## src/rtl/angle_to_radian_pipe.sv

```systemverilog
// Degree-to-radian converter feeding the CORDIC sin/cos core.
// Three pipeline stages: modulo-360 reduction, optional quadrant fold,
// and fixed-point scaling by pi/180 with round-half-up on the magnitude.
// One global advance enable stalls every stage when the output is blocked.
module angle_to_radian_pipe #(
  parameter int ANGLE_W = 9,
  parameter int FRAC_W  = 16,
  parameter int OUT_W   = 32,
  parameter int FOLD    = 0
) (
  input  logic                     clk,
  input  logic                     rst_n,
  input  logic                     in_valid,
  output logic                     in_ready,
  input  logic [ANGLE_W-1:0]       angle,
  output logic                     out_valid,
  input  logic                     out_ready,
  output logic signed [OUT_W-1:0]  radian,
  output logic                     cos_neg
);

  // Product width: 9-bit magnitude times a scale constant of about FRAC_W+11 bits
  localparam int  PW   = ANGLE_W + FRAC_W + 12;
  // Largest multiple of 360 that can appear in an ANGLE_W-bit input
  localparam int  NMUL = ((1 << ANGLE_W) - 1) / 360;
  localparam real PI   = 3.14159265358979323846;

  // Scale constant round(pi/180 * 2^(FRAC_W+16)), evaluated at elaboration.
  // Floor is taken explicitly so the result does not depend on how the
  // real-to-integer cast rounds.
  function automatic longint calc_k();
    real    kr;
    longint kf;
    kr = PI / 180.0 * (2.0 ** (FRAC_W + 16));
    kf = longint'(kr);
    if (real'(kf) > kr) kf = kf - 1;
    if ((kr - real'(kf)) >= 0.5) kf = kf + 1;
    return kf;
  endfunction

  localparam logic [PW-1:0] K = PW'(calc_k());

  // Round-half-up of the 16 extra guard bits, returning the magnitude
  function automatic logic [OUT_W-1:0] round_shift(input logic [PW-1:0] p);
    logic [PW-1:0] s;
    s = p + PW'(32768);
    return OUT_W'(s >> 16);
  endfunction

  // Sign is applied after rounding so negatives mirror positives exactly
  function automatic logic signed [OUT_W-1:0] apply_sign(input logic [OUT_W-1:0] mag,
                                                         input logic            neg);
    return neg ? -$signed(mag) : $signed(mag);
  endfunction

  logic                     w_en;
  logic [ANGLE_W-1:0]       w_sel;
  logic [8:0]               w_mod;
  logic [8:0]               r_mod_p0;
  logic                     r_vld_p0;
  logic [8:0]               w_mag;
  logic                     w_neg;
  logic                     w_cneg;
  logic [8:0]               r_mag_p1;
  logic                     r_neg_p1;
  logic                     r_cneg_p1;
  logic                     r_vld_p1;
  logic [PW-1:0]            w_prod;
  logic signed [OUT_W-1:0]  w_rad;
  logic signed [OUT_W-1:0]  r_rad_p2;
  logic                     r_cneg_p2;
  logic                     r_vld_p2;

  assign w_en      = !r_vld_p2 || out_ready;
  assign in_ready  = w_en;
  assign out_valid = r_vld_p2;
  assign radian    = r_rad_p2;
  assign cos_neg   = r_cneg_p2;

  // ---- stage 1: modulo 360 by picking the largest multiple not above the input
  always_comb begin
    w_sel = '0;
    for (int j = 1; j <= NMUL; j++) begin
      if (32'(angle) >= 32'(360 * j)) w_sel = ANGLE_W'(360 * j);
    end
    w_mod = 9'(angle - w_sel);
  end

  // ---- stage 2: fold into [-90, +90] degrees and flag cos negation
  always_comb begin
    w_mag  = r_mod_p0;
    w_neg  = 1'b0;
    w_cneg = 1'b0;
    if (FOLD != 0) begin
      if (r_mod_p0 <= 9'd90) begin
        w_mag = r_mod_p0;
      end else if (r_mod_p0 <= 9'd269) begin
        w_cneg = 1'b1;
        if (r_mod_p0 > 9'd180) begin
          w_mag = r_mod_p0 - 9'd180;
          w_neg = 1'b1;
        end else begin
          w_mag = 9'd180 - r_mod_p0;
        end
      end else begin
        w_mag = 9'd360 - r_mod_p0;
        w_neg = 1'b1;
      end
    end
  end

  // ---- stage 3: scale to fixed-point radians
  always_comb begin
    w_prod = PW'(r_mag_p1) * K;
    w_rad  = apply_sign(round_shift(w_prod), r_neg_p1);
  end

  // Valid pipeline and visible outputs; cleared asynchronously on reset
  always_ff @(posedge clk or negedge rst_n) begin
    if (!rst_n) begin
      r_vld_p0  <= 1'b0;
      r_vld_p1  <= 1'b0;
      r_vld_p2  <= 1'b0;
      r_rad_p2  <= '0;
      r_cneg_p2 <= 1'b0;
    end else if (w_en) begin
      r_vld_p0  <= in_valid;
      r_vld_p1  <= r_vld_p0;
      r_vld_p2  <= r_vld_p1;
      r_rad_p2  <= w_rad;
      r_cneg_p2 <= r_cneg_p1;
    end
  end

  // Internal datapath registers advance with the enable; no reset needed
  always_ff @(posedge clk) begin
    if (w_en) begin
      r_mod_p0  <= w_mod;
      r_mag_p1  <= w_mag;
      r_neg_p1  <= w_neg;
      r_cneg_p1 <= w_cneg;
    end
  end

endmodule

```

## config.mk

```make
export PLATFORM = ihp-sg13g2
export DESIGN_NAME = angle_to_radian_pipe
export DESIGN_NICKNAME = d
export VERILOG_FILES = /design/src/rtl/angle_to_radian_pipe.sv
export SDC_FILE = /design/constraint.sdc
export NUM_CORES = 1
export LEC_CHECK = 0
export BUFFER_PORTS_ARGS = -buffer_cell sg13g2_buf_2
export CAP_MARGIN = 25
export CORE_ASPECT_RATIO = 1.5
export CORE_MARGIN = 25
export CORE_UTILIZATION = 55
export DETAILED_ROUTE_END_ITERATION = 8
export PLACE_DENSITY_LB_ADDON = 0.2
export REMOVE_ABC_BUFFERS = 1
export SYNTH_ARGS = -nofsm -noshare
export SYNTH_HDL_FRONTEND = slang
export SYNTH_SLANG_ARGS = --single-unit
```

## constraint.sdc

```tcl
create_clock -name clk -period 3.3 [get_ports clk]
set_input_delay 0.66 -clock clk [delete_from_list [all_inputs] [get_ports clk]]
set_output_delay 0.66 -clock clk [all_outputs]
set_load 0.01 [all_outputs]
```

== Word-level counts from Yosys, hierarchy flattened ==
Cells that the tools add are included.
Storage, ports and cells
  output and inout bits: 35
  bits of input ports: 13
  bits in registers: 42
  logic and storage cells: 13
Operators by class
  mux-type cells: 1
  order comparisons: 1
  multiply operators: 1
  reductions and logical operators: 2
  add/subtract/negate cells: 2
Operator list (number)
  $add A36 B16 Y37 const B: 1
  $mul A9 B27 Y36 const B: 1
  $ge A9 B9 Y1 const B: 1
  $mux W9: 1
  $sub A9 B9 Y9: 1
  $logic_not A1 Y1: 1
  $logic_or A1 B1 Y1: 1

== Longest topological paths before layout ==
  word-level depth: 3
  mapped depth: 19

== Worst setup path before layout ==
Ideal clock, no wire load.
  kind: reg2reg
  start: register r_mag_p1[5]
  end: register r_rad_p2[12] (netlist: radian[12])
  cell stages (with the launch flop): 17
  arrival time: 2498 ps
  path slack: 673 ps
  required time: 3171 ps
  cells stage by stage: dfrbpq_1 buf_16 xor2_1 mux2_1 a221oi_1 xnor2_1 xnor2_1 xnor2_1 mux2_2 a21o_2 buf_8 o21ai_1 and2_1 a221oi_1 o21ai_1 xnor2_1 a21oi_2
On the way
  cells in the longest elaborated chain, start to end: 2
RTL lines
  from (decl): RTL line 64  | logic [8:0] r_mag_p1;
  from (signal assigned): RTL line 139  | r_mag_p1 <= w_mag;
  $mul A9 B27 Y36: RTL line 114  | w_prod = PW'(r_mag_p1) * K;
  $add A36 B16 Y37: RTL line 46  | s = p + PW'(32768);
  to (signal assigned): RTL line 130  | r_rad_p2 <= w_rad;
  to (decl): RTL line 70  | logic signed [OUT_W-1:0] r_rad_p2;
No other way between the ends.
A chain may end at the register's enable or synchronous reset.

== Final worst setup path ==
  start: register r_mag_p1[4]
  end: register r_rad_p2[13] (netlist: radian[13])
Same word-level chain as after synthesis.

==> impl_summary.log <==
INFO  metric path_common_cell = sg13g2_xnor2_1
INFO  metric die_x = ~180 µm
INFO  metric final_hold_viol_count = 0
INFO  metric cp_max_fo = 8
INFO  metric dr.first_iter.drc_count = between 800 and 900
INFO  metric postSynthCellCount = around 1200
INFO  metric synth_area_per_cell = approximately 11 µm²
INFO  metric clock_tree.htree_level_count = 3
INFO  metric layout.filler_cells = about 1500
INFO  metric num_tap_cells = 0
INFO  metric grt_pass1_wl = around 54 mm
INFO  metric clock_root_buffer = sg13g2_buf_8
INFO  metric vias = a little under 9000
INFO  metric grt_max_degree = 9
INFO  metric synth.ff_latch_count = slightly above 40
INFO  metric skew = between 0.002 and 0.003 ns
INFO  metric die-area = approximately 43000 µm²
INFO  metric clock_period_minus_worst_slack = 3.14 ns
INFO  metric worstSetupEndpointType = flip-flop
INFO  metric placement.io_buffers = 34
INFO  metric fp.dieH = between 200 and 250 µm
INFO  metric timing.hold.ws = between 0.2 and 0.3 ns
INFO  metric maxCapViolCount = 0
INFO  metric initial_utilization = 56.3%
INFO  metric setup_viol = 0
INFO  metric run_status = complete, no violations
INFO  metric timing_worst_setup_path_type = flip-flop to flip-flop
INFO  metric vias_in_the_first_global_route = between 8000 and 9000
INFO  metric final_critical_path_setup_slack = about 0.16 ns
INFO  metric coreArea = ~24000 µm²
INFO  metric globalRoute.totalOverflow = 0
INFO  metric layout-drive-gt1-share = around 5.0%
INFO  metric antenna_cells = 0
INFO  metric antenna_left = 0
INFO  metric cpPeakStageDelay = between 0.4 and 0.5 ns
INFO  metric fanout_violations = 0
INFO  metric startpoint_type = flip-flop
INFO  metric initial_antenna_violation_count = 0
INFO  metric ratio_of_routed_vias_to_standard_cells = between 7 and 8
INFO  metric gp_congestion = ~0.54
INFO  metric design.final.nets = 1280
INFO  metric cts-hold-fix-buffers = 0
INFO  metric numCtsBuffers = 9
INFO  metric drc_errors = 0
INFO  metric tritoncts_num_sinks = 41
INFO  metric clk-insertion-delay-late = 0.18 ns
INFO  metric netlist-cell-type-count = 38
INFO  metric track_usage = 10.8%
INFO  metric ctsLongestPathBuffers = 2
INFO  metric detail_route.wl_per_cell = around 27 µm
INFO  metric holdCritPathClass = flip-flop to flip-flop
INFO  metric first_pass_iters = 5
INFO  metric rows = 50
INFO  metric crit_path_cell_trace = buf_1 -> xnor2_1 -> a221oi_1 -> xnor2_1 -> mux2_1 -> a221oi_1 -> a22oi_1 -> a22oi_1 -> buf_1 -> xnor2_1 -> a21o_1 -> nor4_1 -> nor2_1 -> xor2_1 -> o21ai_1
INFO  metric drt_wirelength = 34.9 mm
INFO  metric final_core_utilization = about three fifths
INFO  metric fmaxAchievable = between 300 and 400 MHz
INFO  metric finalCritPeriodShare = about 95%
INFO  metric syn_to_final_growth = 4.99%
INFO  metric ioPinCount = 48
INFO  metric slew_headroom = 83.8%
INFO  metric half_perimeter_wire_length_after_placement = roughly 29 mm
INFO  metric fin_setup_tns = 0 ns
INFO  metric slowest_stage = sg13g2_a221oi_1
INFO  metric pre_cts_ws = 0.227 ns
INFO  metric worstPathRequired = 3.35 ns
INFO  metric cts_tree = done
INFO  metric syn_std_cell_area = 13600 µm²
INFO  metric clk_pin_slew = around 0.03 ns
INFO  metric ys.warnings.count = 1
INFO  metric slew_violations = 0
INFO  metric worst_ep_arrival_time = 3.19 ns
INFO  metric synth-seq-area-share = between 10 and 15%
INFO  metric worst_slew_pin_slew = between 0.4 and 0.5 ns
-- layout by cell type, fill, tap and decap left out, types with 2 or more instances in the layout --
cell type / count
sg13g2_or2_1: 21
sg13g2_nand4_1: 22
sg13g2_inv_2: 2
sg13g2_xor2_1: 40
sg13g2_and3_1: 9
sg13g2_nor4_2: 2
sg13g2_or3_1: 4
sg13g2_and2_1: 31
sg13g2_a21oi_1: 88
sg13g2_tielo: 13
sg13g2_dfrbpq_1: 41
sg13g2_o21ai_1: 135
sg13g2_a221oi_1: 23
sg13g2_inv_1: 36
sg13g2_nand3b_1: 13
sg13g2_xnor2_1: 121
sg13g2_nand2b_1: 35
sg13g2_a21o_1: 32
sg13g2_nor3_1: 40
sg13g2_nand2_1: 130
sg13g2_buf_8: 9
sg13g2_nor4_1: 12
sg13g2_mux2_1: 34
sg13g2_or4_1: 3
sg13g2_buf_2: 46
sg13g2_tiehi: 18
sg13g2_nor2_1: 90
sg13g2_nor2b_1: 26
sg13g2_nand3_1: 42
sg13g2_a22oi_1: 38
sg13g2_buf_1: 110
-- synth_stat cells --
cell type,n,area [µm²]
sg13g2_and2_1,31,281
sg13g2_a21oi_2,1,14.5
sg13g2_nor2b_1,26,236
sg13g2_buf_16,2,90.7
sg13g2_nor2_1,90,653
sg13g2_xnor2_1,121,1760
sg13g2_dfrbpq_1,41,2010
sg13g2_a21o_1,32,406
sg13g2_o21ai_1,135,1220
sg13g2_nor3_1,40,363
sg13g2_or4_1,3,43.5
sg13g2_nand3b_1,13,165
sg13g2_nor4_1,12,131
sg13g2_nor4_2,2,43.5
sg13g2_or3_1,4,50.8
sg13g2_inv_2,2,14.5
sg13g2_a21o_2,1,14.5
sg13g2_nand3_1,42,381
sg13g2_a221oi_1,23,334
sg13g2_nor2b_2,1,12.7
sg13g2_tielo,1,7.26
sg13g2_nand4_1,22,240
sg13g2_nand2b_1,35,318
sg13g2_mux4_1,1,38.1
sg13g2_or2_1,21,191
sg13g2_mux2_2,1,20.0
sg13g2_inv_1,29,158
sg13g2_a21oi_1,88,798
sg13g2_nand2_1,131,951
sg13g2_buf_4,7,102
sg13g2_mux2_1,34,617
sg13g2_buf_8,2,47.2
sg13g2_buf_2,20,181
sg13g2_a22oi_1,38,412
sg13g2_buf_1,80,581
sg13g2_and3_1,9,114
sg13g2_xor2_1,40,581
sg13g2_tiehi,1,7.26
-- registers in the layout, indices dropped and copies added (netlist names) --
name       count
r_mod_p0       9
r_mag_p1       9
out_valid      1
r_vld_p0       1
r_vld_p1       1
radian        20
-- layout make-up --
cell class                 count  area [µm²]  share of cell area, %
sequential                    41        2010                   14.1
clock buffer                   9         212                   1.49
inverter                      31         172                   1.21
multi-input combinational    997       10400                   72.9
timing repair buffer         156        1220                   8.52
clock inverter                 7        38.1                  0.267
tie                           31         225                   1.58
-- logic make-up after synthesis --
| kind of cell | after synthesis | share of synthesized area (%) |
|---|---|---|
| flops | 41 | 14.8 |
| mux | 36 | 4.97 |
| other cells | 2 | 0.107 |
| buf+inv | 142 | 8.64 |
| simple gates | 482 | 30.7 |
| xor+xnor | 161 | 17.2 |
| compound gates | 318 | 23.6 |
-- path summary, 6_finish.rpt --
path	slack (ns)	cells after the start	end	from
max reg2reg	0.16	15	radian[13]	r_mag_p1[4]
min reg2reg	0.28	2	radian[0]	radian[0]
max in group asynchronous	2.06	3	radian[3]	rst_n
min in group asynchronous	0.72	1	radian[17]	rst_n
max	0.16	15	radian[13]	r_mag_p1[4]
min	0.28	2	radian[0]	radian[0]
-- per-layer routing --
metal   track usage, %  routed length [µm]  part of all wire [%]  up-vias
Metal2            29.5               17300                    50     4172
Metal5               0                  33                 0.094        -
Metal3            14.8               13900                    40      496
Metal4           0.480                3650                    10        7
Metal1               -                   -                     -     4243
-- what timing repair did --
| item | CTS | global route |
|---|---|---|
| resized for setup | 0 | 1 |
| endpoints found under the setup margin | 0 | 3 |
| setup buffers | 0 | 4 |
-- critical path, delay by kind of cell (launching register included) --
kind / cells / cell delay, ns
flip-flops: 1 / 0.26
buffers and inverters: 2 / 0.32
multiplexers: 1 / 0.21
XOR/XNOR: 4 / 0.72
AO/OA/AOI/OAI: 6 / 1.22
AND/OR/NAND/NOR: 2 / 0.28
-- through the flow --
stage	instances	instance area, µm²
after floorplan	1100	12800
after global placement	1252	14000
after detailed placement	1252	14000
after CTS	1268	14200
after global routing	1272	14300
final	1272	14300
Power is not shown: default switching activity piles up to over one toggle a cycle in this logic, so the estimate is an artifact.
